<file path="config.mk">
export PLATFORM = asap7
export DESIGN_NAME = fetch_pc_gen_flat
export DESIGN_NICKNAME = d
export VERILOG_FILES = /design/src/rtl/fetch_pc_gen_if.sv /design/src/rtl/fetch_pc_gen.sv /design/src/flat_wrapper.sv
export SDC_FILE = /design/constraint.sdc
export NUM_CORES = 1
export LEC_CHECK = 0
export ABC_AREA = 1
export ABC_CLOCK_PERIOD_IN_PS = 243
export BUFFER_PORTS_ARGS = -buffer_cell BUFx3_ASAP7_75t_R
export CORE_ASPECT_RATIO = 0.8
export CORE_UTILIZATION = 55
export CORNER = BC
export CTS_CLUSTER_DIAMETER = 8
export DETAILED_ROUTE_END_ITERATION = 12
export HOLD_SLACK_MARGIN = 8.0
export PLACE_DENSITY = 0.89
export SYNTH_ARGS = -nofsm -noshare
export SYNTH_HDL_FRONTEND = slang
export SYNTH_SLANG_ARGS = --single-unit
</file>
<file path="constraint.sdc">
# times in ps, capacitances in fF
create_clock -name clk -period 243 [get_ports clk]
set_input_delay 36.45 -clock clk [delete_from_list [all_inputs] [get_ports clk]]
set_output_delay 36.45 -clock clk [all_outputs]
set_load 3 [all_outputs]
</file>
<file path="src/rtl/fetch_pc_gen_if.sv">
// Fetch PC generator bus: stall/redirect inputs and fetch PC/flush outputs.
// The master side drives requests; the slave side is the PC generator.
interface fetch_pc_gen_if #(
   parameter int N = 32
);
   logic         stall;
   logic         br_taken;
   logic [N-1:0] br_target;
   logic         jmp_taken;
   logic [N-1:0] jmp_target;
   logic [N-1:0] pc;
   logic         pc_valid;
   logic         flush_en;
   logic [N-1:0] flush_pc;
   logic         misalign_err;

   modport master (
      output stall, br_taken, br_target, jmp_taken, jmp_target,
      input  pc, pc_valid, flush_en, flush_pc, misalign_err
   );

   modport slave (
      input  stall, br_taken, br_target, jmp_taken, jmp_target,
      output pc, pc_valid, flush_en, flush_pc, misalign_err
   );
endinterface

</file>
<file path="src/rtl/fetch_pc_gen.sv">
// Fetch PC generator: sequential PC, redirect arbitration and stall-pending.
// Optional target alignment check under macro PC_ALIGN_CHECK_EN.
module fetch_pc_gen #(
   parameter int           N        = 32,
   parameter logic [N-1:0] RESET_PC = '0
) (
   input  logic           clk,
   input  logic           rst_n,
   fetch_pc_gen_if.slave  bus
);
   typedef enum logic [1:0] {
      IDLE = 2'd0,
      RUN  = 2'd1,
      PEND = 2'd2
   } state_t;

   state_t       state;
   logic [N-1:0] pc_q;
   logic         valid_q;
   logic         flush_q;
   logic [N-1:0] flush_pc_q;
   logic         err_q;
   logic [N-1:0] pend_target;
   logic         pend_is_br;

   logic         req;
   logic [N-1:0] run_t;
   logic [N-1:0] pend_t;

   function automatic logic [N-1:0] align(input logic [N-1:0] t);
`ifdef PC_ALIGN_CHECK_EN
      return {t[N-1:2], 2'b00};
`else
      return t;
`endif
   endfunction

   function automatic logic misal(input logic [N-1:0] t);
`ifdef PC_ALIGN_CHECK_EN
      return |t[1:0];
`else
      return 1'b0 & t[0];
`endif
   endfunction

   assign req   = bus.br_taken | bus.jmp_taken;
   assign run_t = bus.br_taken ? bus.br_target : bus.jmp_target;

   // A held branch outranks a fresh jump; a fresh branch outranks all.
   always_comb begin
      pend_t = pend_target;
      if (bus.br_taken)
         pend_t = bus.br_target;
      else if (pend_is_br)
         pend_t = pend_target;
      else if (bus.jmp_taken)
         pend_t = bus.jmp_target;
   end

   always_ff @(posedge clk) begin
      if (!rst_n) begin
         state       <= IDLE;
         pc_q        <= RESET_PC;
         valid_q     <= 1'b0;
         flush_q     <= 1'b0;
         flush_pc_q  <= RESET_PC;
         err_q       <= 1'b0;
         pend_target <= '0;
         pend_is_br  <= 1'b0;
      end else begin
         flush_q <= 1'b0;
         err_q   <= 1'b0;
         unique case (state)
            IDLE: begin
               state   <= RUN;
               valid_q <= 1'b1;
            end
            RUN: begin
               if (req && bus.stall) begin
                  pend_target <= run_t;
                  pend_is_br  <= bus.br_taken;
                  state       <= PEND;
               end else if (req) begin
                  pc_q       <= align(run_t);
                  flush_pc_q <= align(run_t);
                  flush_q    <= 1'b1;
                  err_q      <= misal(run_t);
               end else if (!bus.stall) begin
                  pc_q <= pc_q + N'(4);
               end
            end
            PEND: begin
               if (bus.stall) begin
                  if (bus.br_taken) begin
                     pend_target <= bus.br_target;
                     pend_is_br  <= 1'b1;
                  end else if (bus.jmp_taken && !pend_is_br) begin
                     pend_target <= bus.jmp_target;
                     pend_is_br  <= 1'b0;
                  end
               end else begin
                  pc_q       <= align(pend_t);
                  flush_pc_q <= align(pend_t);
                  flush_q    <= 1'b1;
                  err_q      <= misal(pend_t);
                  state      <= RUN;
               end
            end
            default: state <= IDLE;
         endcase
      end
   end

   assign bus.pc           = pc_q;
   assign bus.pc_valid     = valid_q;
   assign bus.flush_en     = flush_q;
   assign bus.flush_pc     = flush_pc_q;
   assign bus.misalign_err = err_q;
endmodule

</file>
<file path="src/flat_wrapper.sv">
// flat-port wrapper written by rule: the top's interface ports become plain ports
module fetch_pc_gen_flat 
#(
   parameter int           N        = 32,
   parameter logic [N-1:0] RESET_PC = '0
)
  (clk, rst_n, bus_stall, bus_br_taken, bus_br_target, bus_jmp_taken, bus_jmp_target, bus_pc, bus_pc_valid, bus_flush_en, bus_flush_pc, bus_misalign_err);
  fetch_pc_gen_if #(.N(N)) bus_i ();
  input  logic clk;
  input  logic rst_n;
  input wire logic [$bits(bus_i.stall)-1:0] bus_stall;
  input wire logic [$bits(bus_i.br_taken)-1:0] bus_br_taken;
  input wire logic [$bits(bus_i.br_target)-1:0] bus_br_target;
  input wire logic [$bits(bus_i.jmp_taken)-1:0] bus_jmp_taken;
  input wire logic [$bits(bus_i.jmp_target)-1:0] bus_jmp_target;
  output wire logic [$bits(bus_i.pc)-1:0] bus_pc;
  output wire logic [$bits(bus_i.pc_valid)-1:0] bus_pc_valid;
  output wire logic [$bits(bus_i.flush_en)-1:0] bus_flush_en;
  output wire logic [$bits(bus_i.flush_pc)-1:0] bus_flush_pc;
  output wire logic [$bits(bus_i.misalign_err)-1:0] bus_misalign_err;
  assign bus_i.stall = bus_stall;
  assign bus_i.br_taken = bus_br_taken;
  assign bus_i.br_target = bus_br_target;
  assign bus_i.jmp_taken = bus_jmp_taken;
  assign bus_i.jmp_target = bus_jmp_target;
  assign bus_pc = bus_i.pc;
  assign bus_pc_valid = bus_i.pc_valid;
  assign bus_flush_en = bus_i.flush_en;
  assign bus_flush_pc = bus_i.flush_pc;
  assign bus_misalign_err = bus_i.misalign_err;
  fetch_pc_gen #(.N(N), .RESET_PC(RESET_PC)) u_core (.clk(clk), .rst_n(rst_n), .bus(bus_i));
endmodule
</file>
==> summary.md, run 1 <==
| Metric | Value |
|---|---|
| Status | `completed` |
| Via count | `8,837` |
| Pre-antenna DRT Iters | `4` |
| Die Area | `269.9 um2` |
| VDD IR max | `7.911 mV` |
| Final wirelength | `2572 um` |
| Compound-Gate Fraction of Synth Area | `26.40%` |
| Clock transition at path regs | `23 ps` |
| Antenna-violating nets left | `0` |
| Root Driver | `BUFx4` |
| Main combinational cell family by area after synthesis | `simple AND/OR/NAND/NOR gates` |
| Initial DRC Count | `99` |
| Largest net degree at the start of global routing | `46` |
| Port bufs | `134` |
| Comb pwr share | `39.4%` |
| Dpl cells | `1,210` |
| Final period util | `92.34%` |
| Crit path max-delay cell type | `DFFHQNx1` |
| XOR/XNOR Fraction of Synth Area | `1.403%` |
| Commonest non-fill, non-tap cell in the layout | `NOR2x1` |
| Hold Vio Cnt, Final | `0` |
| Critical Path AT | `268 ps` |
| Net switching power | `742.9 uW` |
| Simple-gate portion of the synthesized area | `37.85%` |
| Die Y | `14.90 um` |
| Fmax achieved | `4457 MHz` |
| Startpoint types | `flop` |
| Critical path class | `flop to flop` |
| Cell Rows | `47` |
| Maximum Capacitance Violations | `0` |
| Htree depth | `3` |
| Sequential area share after synthesis | `25.76%` |
| CP peak stage delay | `42 ps` |
| Sw frac | `38.47%` |
| Post-CTS sizing | `0` |
| Ys async rst share | `0%` |
| Global-route usage over all layers | `11.78%` |
| Hold buffers post-CTS | `1` |
| RSZ-0062 raised after global routing | `no` |
| Cells after Synth | `1,011` |
| Min cycle time layout | `224.4 ps` |
| Final net count | `1,197` |
| Reg power frac | `41.4%` |
| Non-filler instance count after layout | `1,227` |
| First-pass GRT wire length | `4105 um` |
| Placed Area | `127.5 um2` |
| Hold Crit Class | `input port to flop` |
| Vias in the first global route | `8,139` |
| Reg2reg setup slack | `19 ps` |
| Synthesized area per cell | `0.1131 um2` |
| Clk pwr share | `19.2%` |
| Detailed Place HPWL | `2007 um` |
| Synth warn | `1` |
| Power Density | `14,940 mW/mm2` |
| I/O pin count | `136` |
| Area growth syn-to-layout | `13.02%` |
| Initial Utilization | `55.98%` |
| Internal | `1.188 mW` |
| Clock tree buffer depth | `2` |
| Adder-Cell Fraction of Synth Area | `0%` |
| CORE AREA | `204.2 um2` |
| Total clock sinks | `101` |
| Register bit count reported by yosys | `101` |
| CTS tree | `built` |
| Slew @ Worst Pin | `156.0 ps` |
| Crit path cell chain | `INVx1 -> NOR2x1 -> AND3x1 -> NOR2x2 -> BUFx6f -> AOI21x1 -> OA21x2` |
| Remaining global-route overflow | `0` |
| Most frequent cells in the layout | `177 x NOR2x1, 150 x NAND2x1, 150 x BUFx3, 123 x INVx1, 116 x AOI21x1` |
| Ant diodes | `0` |
| Vias per std cell | `7.202` |
| Num CTS Buffers | `9` |
| Die width | `18.12 um` |
| Hold slack final | `13.83 ps` |
| Post-synthesis cell area | `114.3 um2` |
| Final setup TNS | `0 ps` |
| Predominant post-synthesis flop cell | `DFFHQNx1` |
| DRC errors left | `0` |
| Final Skew | `4.320 ps` |
| Share of cells above drive strength 1 | `25.33%` |
| Post-CTS Setup Inserts | `0` |
| Synthesized Nets | `1,080` |
| Netlist cell types | `26` |
| Design Area, Final | `129.2 um2` |
| # fillers | `1,066` |
| CP endpoint kind | `flop` |
| Worst Path Max Fanout | `21` |
| Clock latency at the later pin of the worst-skew pair | `52 ps` |
| Leakage | `78.61 nW` |
| Final GP Congestion | `0.6236` |
| Fin. max-slew vios | `0` |
| Slew headroom | `51.24%` |
| Family with the most delay on the worst path | `simple AND/OR/NAND/NOR gates` |
| Crit path required time | `287 ps` |
| CP bufs+invs | `2` |
| Endpoints failing setup | `0` |
| WL per Instance | `2.096 um` |
[flip-flops by register name, indices dropped and copies added (netlist names)]
register and flops:
u_core.state 2, u_core.bus.pc 32, u_core.pend_is_br 1, u_core.pend_target 32, u_core.bus.flush_pc 32, u_core.bus.flush_en 1
u_core.bus.pc_valid 1
[worst reg2reg max path, delay by kind of cell, from the launching register on]
kind	cells	stage delay, ps
flip-flops	1	42
buffers and inverters	2	42
AND/OR/NAND/NOR	3	90
AO/OA/AOI/OAI	2	42
[cell type report]
type                            instances  area [um2]  share of cell area, %
Tap cell                               94       2.741                  2.121
Sequential cell                       101       29.45                  22.79
Multi-Input combinational cell        729       75.12                  58.14
Tie cell                                1     0.04374                0.03385
Clock inverter                          4      0.3791                 0.2934
Inverter                              125       5.526                  4.277
Timing Repair Buffer                  161       14.65                  11.34
Clock buffer                           12       1.298                  1.004
[synthesized netlist by cell type, types with 24 or more instances]
cell type	instances	area, um2
DFFHQNx1	101	29.45
BUFx2	44	3.208
AND3x1	29	2.537
AO21x1	24	2.100
NAND3x1	32	5.132
INVx1	124	5.424
NOR2x1	177	15.48
NAND2x1	151	13.21
AOI21x1	116	13.53
OAI21x1	69	8.048
OA21x2	60	6.124
AND2x2	24	2.100
[metrics by stage]
stage | total power, mW | utilization (%) | setup slack, ps
floorplan | 1.408 | - | 31.39
global placement | 1.571 | 62.42 | 21.18
detailed placement | 1.580 | 62.42 | 17.73
CTS | 1.927 | 63.27 | 23.70
global route | 1.983 | 63.27 | 13.12
finish | 1.931 | 63.27 | 18.62
[power groups by stage]
stage          Combinational (mW)  Sequential [mW]  Clock [mW]
6_report                    0.761            0.799       0.371
5_1_grt                     0.792            0.804       0.387
4_1_cts                     0.758            0.799       0.370
3_5_place_dp                0.756            0.824           0
3_3_place_gp                0.749            0.822           0
2_1_floorplan               0.590            0.818           0
[final timing paths]
kind	start	endpoint	cells after the start
max reg2reg	u_core.state[0]	u_core.pend_target[23]	7
max	u_core.state[0]	u_core.pend_target[23]	7
min reg2reg	u_core.bus.flush_pc[8]	u_core.bus.flush_pc[8]	1
min	bus_jmp_target[3]	u_core.bus.pc[3]	5
[layer usage]
layer | share of wire, % | vias to the layer above | global-route usage (%) | routed length (um)
M2 | 37 | 4589 | 30.01 | 957
M6 | 0 | 0 | 0 | 0
M4 | 15 | 88 | 3.647 | 389
M1 | - | 3449 | - | -
M3 | 45 | 711 | 21.35 | 1149
M5 | 3.0 | 0 | 2.671 | 76
M7 | 0 | - | 0 | 0
[kinds of logic after synthesis]
| group | Yosys count |
|---|---|
| AND/OR/NAND/NOR | 447 |
| AO/OA/AOI/OAI | 272 |
| buffers and inverters | 180 |
| flip-flops | 101 |
| XOR/XNOR | 10 |
| other | 1 |
Power figures use the tool's default switching activity.
==> inputs of run 2 (changes only) <==
--- a/config.mk
+++ b/config.mk
@@ -5,16 +5,16 @@
 export SDC_FILE = /design/constraint.sdc
 export NUM_CORES = 1
 export LEC_CHECK = 0
-export ABC_AREA = 1
 export ABC_CLOCK_PERIOD_IN_PS = 243
 export BUFFER_PORTS_ARGS = -buffer_cell BUFx3_ASAP7_75t_R
 export CORE_ASPECT_RATIO = 0.8
-export CORE_UTILIZATION = 55
+export CORE_UTILIZATION = 57
 export CORNER = BC
 export CTS_CLUSTER_DIAMETER = 8
 export DETAILED_ROUTE_END_ITERATION = 12
 export HOLD_SLACK_MARGIN = 8.0
-export PLACE_DENSITY = 0.89
+export PLACE_DENSITY = 0.93
+export SETUP_SLACK_MARGIN = 20.0
 export SYNTH_ARGS = -nofsm -noshare
 export SYNTH_HDL_FRONTEND = slang
 export SYNTH_SLANG_ARGS = --single-unit
==> run 2 against run 1 <==
  * Setup slack got worse by 13 ps
  * Cell count fell by 16%
  * Combinational power fell by 31%
  * Synthesized cell count fell by 22%
  * Critical path depth did not move
  * Clock skew fell by 0.37 ps
  * Worst hold slack improved by 1.6 ps
  * Clock power rose by 17%
  * Via count fell by 7.4%
  * Count of clock-buffer cells in the layout rose by 1
  * Synthesized area fell by 18%
  * Critical path type unchanged
  * Largest cell class unchanged
==> summary.md, run 2 <==
| Metric | Value |
|---|---|
| First-pass GRT wire length | `3678 um (-10%)` |
| Final net count | `1,006 (-16%)` |
| Min cycle time layout | `237.5 ps (+13.13 ps)` |
| Commonest non-fill, non-tap cell in the layout | `BUFx3` |
| FF-to-FF End | `u_core.bus.pc[25]` |
| Synth top cells by count | `101 x DFFHQNx1, 86 x INVx1, 86 x NAND2x1, 83 x OA211x2, 75 x OA21x2` |
| Internal | `1.176 mW (-1.0%)` |
| Clock transition at path regs | `24 ps (about the same)` |
| Most frequent cells in the layout | `184 x BUFx3, 99 x DFFHQNx1, 86 x INVx1, 85 x NAND2x1, 83 x OA211x2` |
| Synthesized area per cell | `0.1180 um2 (+4.3%)` |
| CP bufs+invs | `1 (-1)` |
| Reg power frac | `43.5% (+2.1 points)` |
| Synthesized Nets | `859 (-20%)` |
| Register bit count reported by yosys | `101 (unchanged)` |
| Count leader, synth | `DFFHQNx1` |
| DRC errors left | `0 (unchanged)` |
| Hold slack final | `15.46 ps (+1.634 ps)` |
| Leakage | `76.44 nW (-2.8%)` |
| Vias per std cell | `7.976 (+11%)` |
| Die width | `16.29 um (-10%)` |
| R2R depth | `7 (unchanged)` |
| Post-synthesis cell area | `93.18 um2 (-18%)` |
| Comb pwr share | `30.8% (-8.6 points)` |
| Synth warn | `1 (unchanged)` |
| Area contributors post-synth | `DFFHQNx1 32%, OA211x2 10%, OA21x2 8.2%` |
| Total clock sinks | `101 (unchanged)` |
| Critical path class | `flop to flop` |
| Clock latency at the later pin of the worst-skew pair | `52 ps (about the same)` |
| Critical path depth | `7 (unchanged)` |
| Remaining global-route overflow | `0 (unchanged)` |
| Crit path max-delay cell type | `OR5x2` |
| Antenna-violating nets left | `0 (unchanged)` |
| Worst setup margin | `5.494 ps (-13.13 ps)` |
| Fin. max-slew vios | `0 (unchanged)` |
| Clock tree buffer depth | `2 (unchanged)` |
| Hold Vio Cnt, Final | `0 (unchanged)` |
| WL per Instance | `2.338 um (+12%)` |
| CP endpoint kind | `flop` |
| Synth area leader | `DFFHQNx1` |
| Maximum Capacitance Violations | `0 (unchanged)` |
| Worst Path Max Fanout | `5 (-76%)` |
| Overall power | `1.698 mW (-12%)` |
| Reg2reg start | `u_core.bus.pc[6]` |
| Htree depth | `3 (unchanged)` |
| Detailed Place HPWL | `1772 um (-12%)` |
| Final wirelength | `2399 um (-6.7%)` |
| Port bufs | `134 (unchanged)` |
| Startpoint types | `flop` |
| Netlist cell types | `34 (+31%)` |
| Cells after Synth | `790 (-22%)` |
| Via count | `8,183 (-7.4%)` |
| Num CTS Buffers | `9 (unchanged)` |
| Area growth syn-to-layout | `19.48%` |
| Global-route usage over all layers | `13.12% (+1.3 points)` |
| CORE AREA | `161.7 um2 (-21%)` |
| Net switching power | `521.8 uW (-30%)` |
| Sequential area share after synthesis | `31.61% (+5.8 points)` |
| Crit path cell chain | `OR5x2 -> OR4x2 -> BUFx3 -> OR3x2 -> OR2x2 -> OR4x1 -> OA211x2` |
| Share of cells above drive strength 1 | `48.62% (+23 points)` |
| Predominant post-synthesis flop cell | `DFFHQNx1` |
| Endpoints failing setup | `0 (unchanged)` |
| Die Y | `13.44 um (-9.8%)` |
| RSZ-0062 raised after global routing | `yes` |
| Dpl cells | `998 (-18%)` |
| Final Skew | `3.949 ps (-0.3704 ps)` |
| Placed Area | `107.8 um2 (-15%)` |
| Design Area, Final | `111.3 um2 (-14%)` |
| Clk pwr share | `25.6% (+6.4 points)` |
| Fmax achieved | `4210 MHz (-5.5%)` |
| Reg2reg setup slack | `5 ps (-13 ps)` |
| Non-filler instance count after layout | `1,026 (-16%)` |
| Status | `completed` |
| Root Driver | `BUFx4` |
| Slew @ Worst Pin | `102.3 ps (-53.71 ps)` |
| Family with the most delay on the worst path | `simple AND/OR/NAND/NOR gates` |
| Pre-antenna DRT Iters | `4 (unchanged)` |
| Ys async rst share | `0% (unchanged)` |
| Largest net degree at the start of global routing | `48 (+4.3%)` |
| Final setup TNS | `0 ps (unchanged)` |
| Ant diodes | `0 (unchanged)` |
| CTS tree | `built` |
| Die Area | `218.9 um2 (-19%)` |
| End of the critical path | `u_core.bus.pc[25]` |
| Sw frac | `30.73% (-7.7 points)` |
| Critical Path AT | `287 ps (+19 ps)` |
| Hold Crit Class | `input port to flop` |
| Final period util | `97.74% (+5.4 points)` |
| Final core occ | `68.87% (+5.6 points)` |
| Slew headroom | `68.02% (+17 points)` |
| Power Density | `15,250 mW/mm2 (+2.1%)` |
| Crit path required time | `293 ps (+6 ps)` |
| Area share of the largest cell type after synthesis | `31.61% (+5.8 points)` |
| Hold buffers post-CTS | `0 (-1)` |
| CP startpoint | `u_core.bus.pc[6]` |
| Final GP Congestion | `0.5918 (-5.1%)` |
| CP peak stage delay | `41 ps (about the same)` |
| VDD IR max | `6.270 mV (-21%)` |
| Vias in the first global route | `7,379 (-9.3%)` |
| Cell Rows | `42 (-11%)` |
| Dpl ws | `-2.893 ps (-20.62 ps)` |
| Initial Utilization | `57.64% (+1.7 points)` |
| I/O pin count | `136 (unchanged)` |
| Initial DRC Count | `208 (+110%)` |
-- run 2: cell types whose count changed in the layout (fill, tap and decap cells not counted), sizes merged, moves of 35 or more --
cell,delta
INV,-40
OR4,+35
NAND2,-69
OA211,+81
BUF,+37
OAI21,-54
AOI21,-105
NOR2,-159
OR3,+35
-- run 2: cells by family (layout without fill, tap and decap cells) --
group / after synthesis / after routing / synth area share [%]
compound gates: 266 / 266 / 32.09
xor+xnor: 3 / 3 / 0.5320
buf+inv: 147 / 299 / 8.934
flops: 101 / 101 / 31.61
other cells: 1 / 1 / 0.04694
simple gates: 272 / 272 / 26.79
-- run 2: layout make-up --
cell class                      count  area [um2]
Tap cell                           84       2.449
Timing Repair Buffer              197       17.99
Sequential cell                   101       29.48
Inverter                           86       3.762
Fill cell                         833       50.33
Clock buffer                       13       1.895
Multi-Input combinational cell    541       55.45
Tie cell                            1     0.04374
Clock inverter                      3      0.2624
-- run 2: how the worst min path moves through the flow --
stage / start / end / slack (ps) / cells past startpoint
global route: bus_jmp_target[1] / u_core.pend_target[1] / 13 / 3
detailed placement: u_core.bus.flush_pc[18] / u_core.bus.flush_pc[18] / 36 / 1
floorplan: u_core.bus.flush_pc[31] / u_core.bus.flush_pc[31] / 35 / 1
global placement: u_core.bus.flush_pc[31] / u_core.bus.flush_pc[31] / 36 / 1
CTS: bus_jmp_target[1] / u_core.pend_target[1] / 15 / 3
finish: bus_jmp_target[1] / u_core.pend_target[1] / 15 / 3
-- run 2: worst register-to-register path: cells and delay by family, from the launching register on --
| kind | cells | stage delay, ps |
|---|---|---|
| AND/OR/NAND/NOR | 5 | 154 |
| flip-flops | 1 | 41 |
| AO/OA/AOI/OAI | 1 | 25 |
| buffers and inverters | 1 | 17 |
-- run 2: power groups by stage --
stage / Combinational, mW / Sequential (mW) / Clock, mW
floorplan: 0.365 / 0.765 / 0
global placement: 0.512 / 0.762 / 0
detailed placement: 0.517 / 0.763 / 0
CTS: 0.519 / 0.738 / 0.433
global route: 0.542 / 0.741 / 0.451
finish: 0.524 / 0.739 / 0.435
-- run 2: what timing repair did --
item                       CTS  global route
pin swaps                    7            12
setup endpoints to repair   10            32
setup buffers                5             7
gates resized for setup      1             3
-- run 2: per-layer routing --
metal	wire [um]	global-route usage [%]	part of all wire, %	up-vias
M7	0	0	0	-
M1	-	-	-	3050
M3	1118	25.13	47	834
M4	425	5.746	18	98
M2	779	30.37	32	4201
M6	0	0	0	0
M5	75	2.747	3.1	0
==> inputs of run 3 (changes only) <==
--- a/config.mk
+++ b/config.mk
@@ -5,15 +5,16 @@
 export SDC_FILE = /design/constraint.sdc
 export NUM_CORES = 1
 export LEC_CHECK = 0
+export ABC_AREA = 1
 export ABC_CLOCK_PERIOD_IN_PS = 243
 export BUFFER_PORTS_ARGS = -buffer_cell BUFx3_ASAP7_75t_R
 export CORE_ASPECT_RATIO = 0.8
-export CORE_UTILIZATION = 57
+export CORE_UTILIZATION = 59
 export CORNER = BC
 export CTS_CLUSTER_DIAMETER = 8
 export DETAILED_ROUTE_END_ITERATION = 12
 export HOLD_SLACK_MARGIN = 8.0
-export PLACE_DENSITY = 0.93
+export PLACE_DENSITY = 0.84
 export SETUP_SLACK_MARGIN = 20.0
 export SYNTH_ARGS = -nofsm -noshare
 export SYNTH_HDL_FRONTEND = slang
==> run 3 against run 2 <==
  * Via count up 9.4%
  * Clock skew shrank 0.27 ps
  * Combinational power grew 46%
  * Critical endpoint is now u_core.pend_target[29]
  * Non-clock buffer count decreased by 26
  * Global-route usage down 0.78 points
==> summary.md, run 3 (synthesis results as in run 1) <==
| Metric | Value |
|---|---|
| Status | `completed` |
| Slew @ Worst Pin | `124.8 ps (+22.42 ps)` |
| Largest net degree at the start of global routing | `46 (-4.2%)` |
| Remaining global-route overflow | `0 (unchanged)` |
| Port bufs | `134 (unchanged)` |
| Clock latency at the later pin of the worst-skew pair | `51 ps (about the same)` |
| Slew headroom | `61.01% (-7.0 points)` |
| Reg2reg setup slack | `26 ps (+21 ps)` |
| Die Y | `14.45 um (+7.6%)` |
| Most frequent cells in the layout | `177 x NOR2x1, 159 x BUFx3, 151 x NAND2x1, 123 x INVx1, 116 x AOI21x1` |
| Startpoint types | `flop` |
| Min cycle time layout | `216.8 ps (-20.72 ps)` |
| RSZ-0062 raised after global routing | `no` |
| Global-route usage over all layers | `12.34% (-0.78 points)` |
| Clock transition at path regs | `23 ps (about the same)` |
| Vias per std cell | `7.259 (-9.0%)` |
| Final Skew | `3.677 ps (-0.2726 ps)` |
| Maximum Capacitance Violations | `0 (unchanged)` |
| DRC errors left | `0 (unchanged)` |
| Final period util | `89.21% (-8.5 points)` |
| Pre-antenna DRT Iters | `3 (-1)` |
| FF-to-FF End | `u_core.pend_target[29]` |
| Die Area | `253.8 um2 (+16%)` |
| M3 wire length | `1106 um (-1.1%)` |
| Hold Crit Class | `input port to flop` |
| Root Driver | `BUFx4` |
| Area growth syn-to-layout | `14.05%` |
| Routed length on M2 | `972 um (+25%)` |
| Initial Utilization | `60.71% (+3.1 points)` |
| Power Density | `15,380 mW/mm2 (+0.85%)` |
| CP startpoint | `u_core.state[0]` |
| CP endpoint kind | `flop` |
| CORE AREA | `188.3 um2 (+16%)` |
| Critical path class | `flop to flop` |
| M4 wire length | `374 um (-12%)` |
| Commonest non-fill, non-tap cell in the layout | `NOR2x1` |
| Clock tree buffer depth | `2 (unchanged)` |
| Share of cells above drive strength 1 | `25.98% (-23 points)` |
| Reg2reg start | `u_core.state[0]` |
| Via count | `8,950 (+9.4%)` |
| R2R depth | `8 (+1)` |
| CTS tree | `built` |
| Die width | `17.56 um (+7.8%)` |
| Hold depth | `5 (+2)` |
| Worst Path Max Fanout | `22 (+17)` |
| I/O pin count | `136 (unchanged)` |
| Endpoints failing setup | `0 (unchanged)` |
| Leakage | `79.95 nW (+4.6%)` |
| Final net count | `1,207 (+20%)` |
| Initial DRC Count | `133 (-36%)` |
| Cell Rows | `45 (+7.1%)` |
| Fmax achieved | `4613 MHz (+9.6%)` |
| Total clock sinks | `101 (unchanged)` |
| Antenna-violating nets left | `0 (unchanged)` |
| VDD IR max | `4.722 mV (-25%)` |
| Ant diodes | `0 (unchanged)` |
| WL per Instance | `2.050 um (-12%)` |
| Num CTS Buffers | `9 (unchanged)` |
| Hold Vio Cnt, Final | `0 (unchanged)` |
| Critical Path AT | `259 ps (-28 ps)` |
| First-pass GRT wire length | `4051 um (+10%)` |
| Final setup TNS | `0 ps (unchanged)` |
| Non-filler instance count after layout | `1,233 (+20%)` |
| Detailed Place HPWL | `2011 um (+13%)` |
| Crit path required time | `286 ps (-7 ps)` |
| Final GP Congestion | `0.6163 (+4.1%)` |
| Final wirelength | `2528 um (+5.4%)` |
| Dpl cells | `1,212 (+21%)` |
| Hold path start | `bus_jmp_target[3]` |
| Fin. max-slew vios | `0 (unchanged)` |
| Vias in the first global route | `8,102 (+9.8%)` |
| Hold Path End | `u_core.bus.pc[3]` |
| Htree depth | `3 (unchanged)` |
-- run 3: changes by cell type in the layout (fill, tap and decap cells not counted), sizes merged, moves of 21 or more --
cell,before,now
OR3,36,1
BUF,210,185
NOR2,20,179
NAND2,86,155
AOI21,11,116
AND2,54,24
AND3,6,29
OR4,35,0
OA211,83,2
AOI211,21,0
INV,89,127
NAND3,1,32
OAI21,15,69
AO21,52,24
-- run 3: layout make-up --
class | instances | area (um2)
clock inverter | 2 | 0.2333
sequential | 101 | 29.47
tie | 1 | 0.04374
tap | 90 | 2.624
multi-input combinational | 729 | 75.06
fill | 1031 | 57.91
timing repair buffer | 171 | 15.51
clock buffer | 14 | 1.925
inverter | 125 | 5.526
-- run 3: repair_timing --
item	in CTS	in global routing
setup buffers	0	4
endpoints found under the setup margin	0	30
resized for setup	0	3
hold buffers	1	0
endpoints found under the hold margin	1	0
-- run 3: worst max path at each step --
stage,end,slack [ps],cells after the start
6_report,u_core.pend_target[29],26,8
4_1_cts,u_core.pend_target[29],23,8
5_1_grt,u_core.bus.pc[30],21,8
2_1_floorplan,u_core.bus.flush_pc[14],31,9
3_3_place_gp,u_core.pend_target[19],25,8
3_5_place_dp,u_core.pend_target[19],21,8
-- run 3: layer usage --
metal	vias to the layer above	GRT usage (%)	share of wire, %
M7	-	0.1802	0.16
M6	2	0.02531	0
M5	2	2.563	2.8
M4	93	4.574	15
M3	690	21.69	44
M2	4694	31.57	38
M1	3469	-	-
-- run 3: power by group --
group,internal [mW],switching [mW],total [mW]
Combinational,0.314,0.454,0.767
Sequential,0.739,0.0582,0.797
Clock,0.213,0.228,0.441
Total,1.27,0.740,2.01
-- run 3: metrics by stage --
stage / setup slack [ps] / area [um2] / hold WS, ps / total power, mW / util, %
after global placement: 24.74 / 127.8 / 36.22 / 1.576 / 67.84
after detailed placement: 20.72 / 127.8 / 36.46 / 1.582 / 67.84
after global routing: 20.93 / 130.4 / 11.69 / 2.061 / 69.25
after CTS: 22.77 / 130.0 / 11.63 / 2.001 / 69.03
after floorplan: 31.39 / 114.3 / 35.20 / 1.408 / -
final: 26.21 / 130.4 / 12.88 / 2.005 / 69.25
-- run 3: critical path, stage by stage (launching register included) --
cell	delay (ps)
DFFHQNx2	52
INVx1	18
NAND2x1	16
AO21x1	26
NAND2x2	18
NOR2x2	17
BUFx6f	24
AOI21x1	12
OA21x2	17
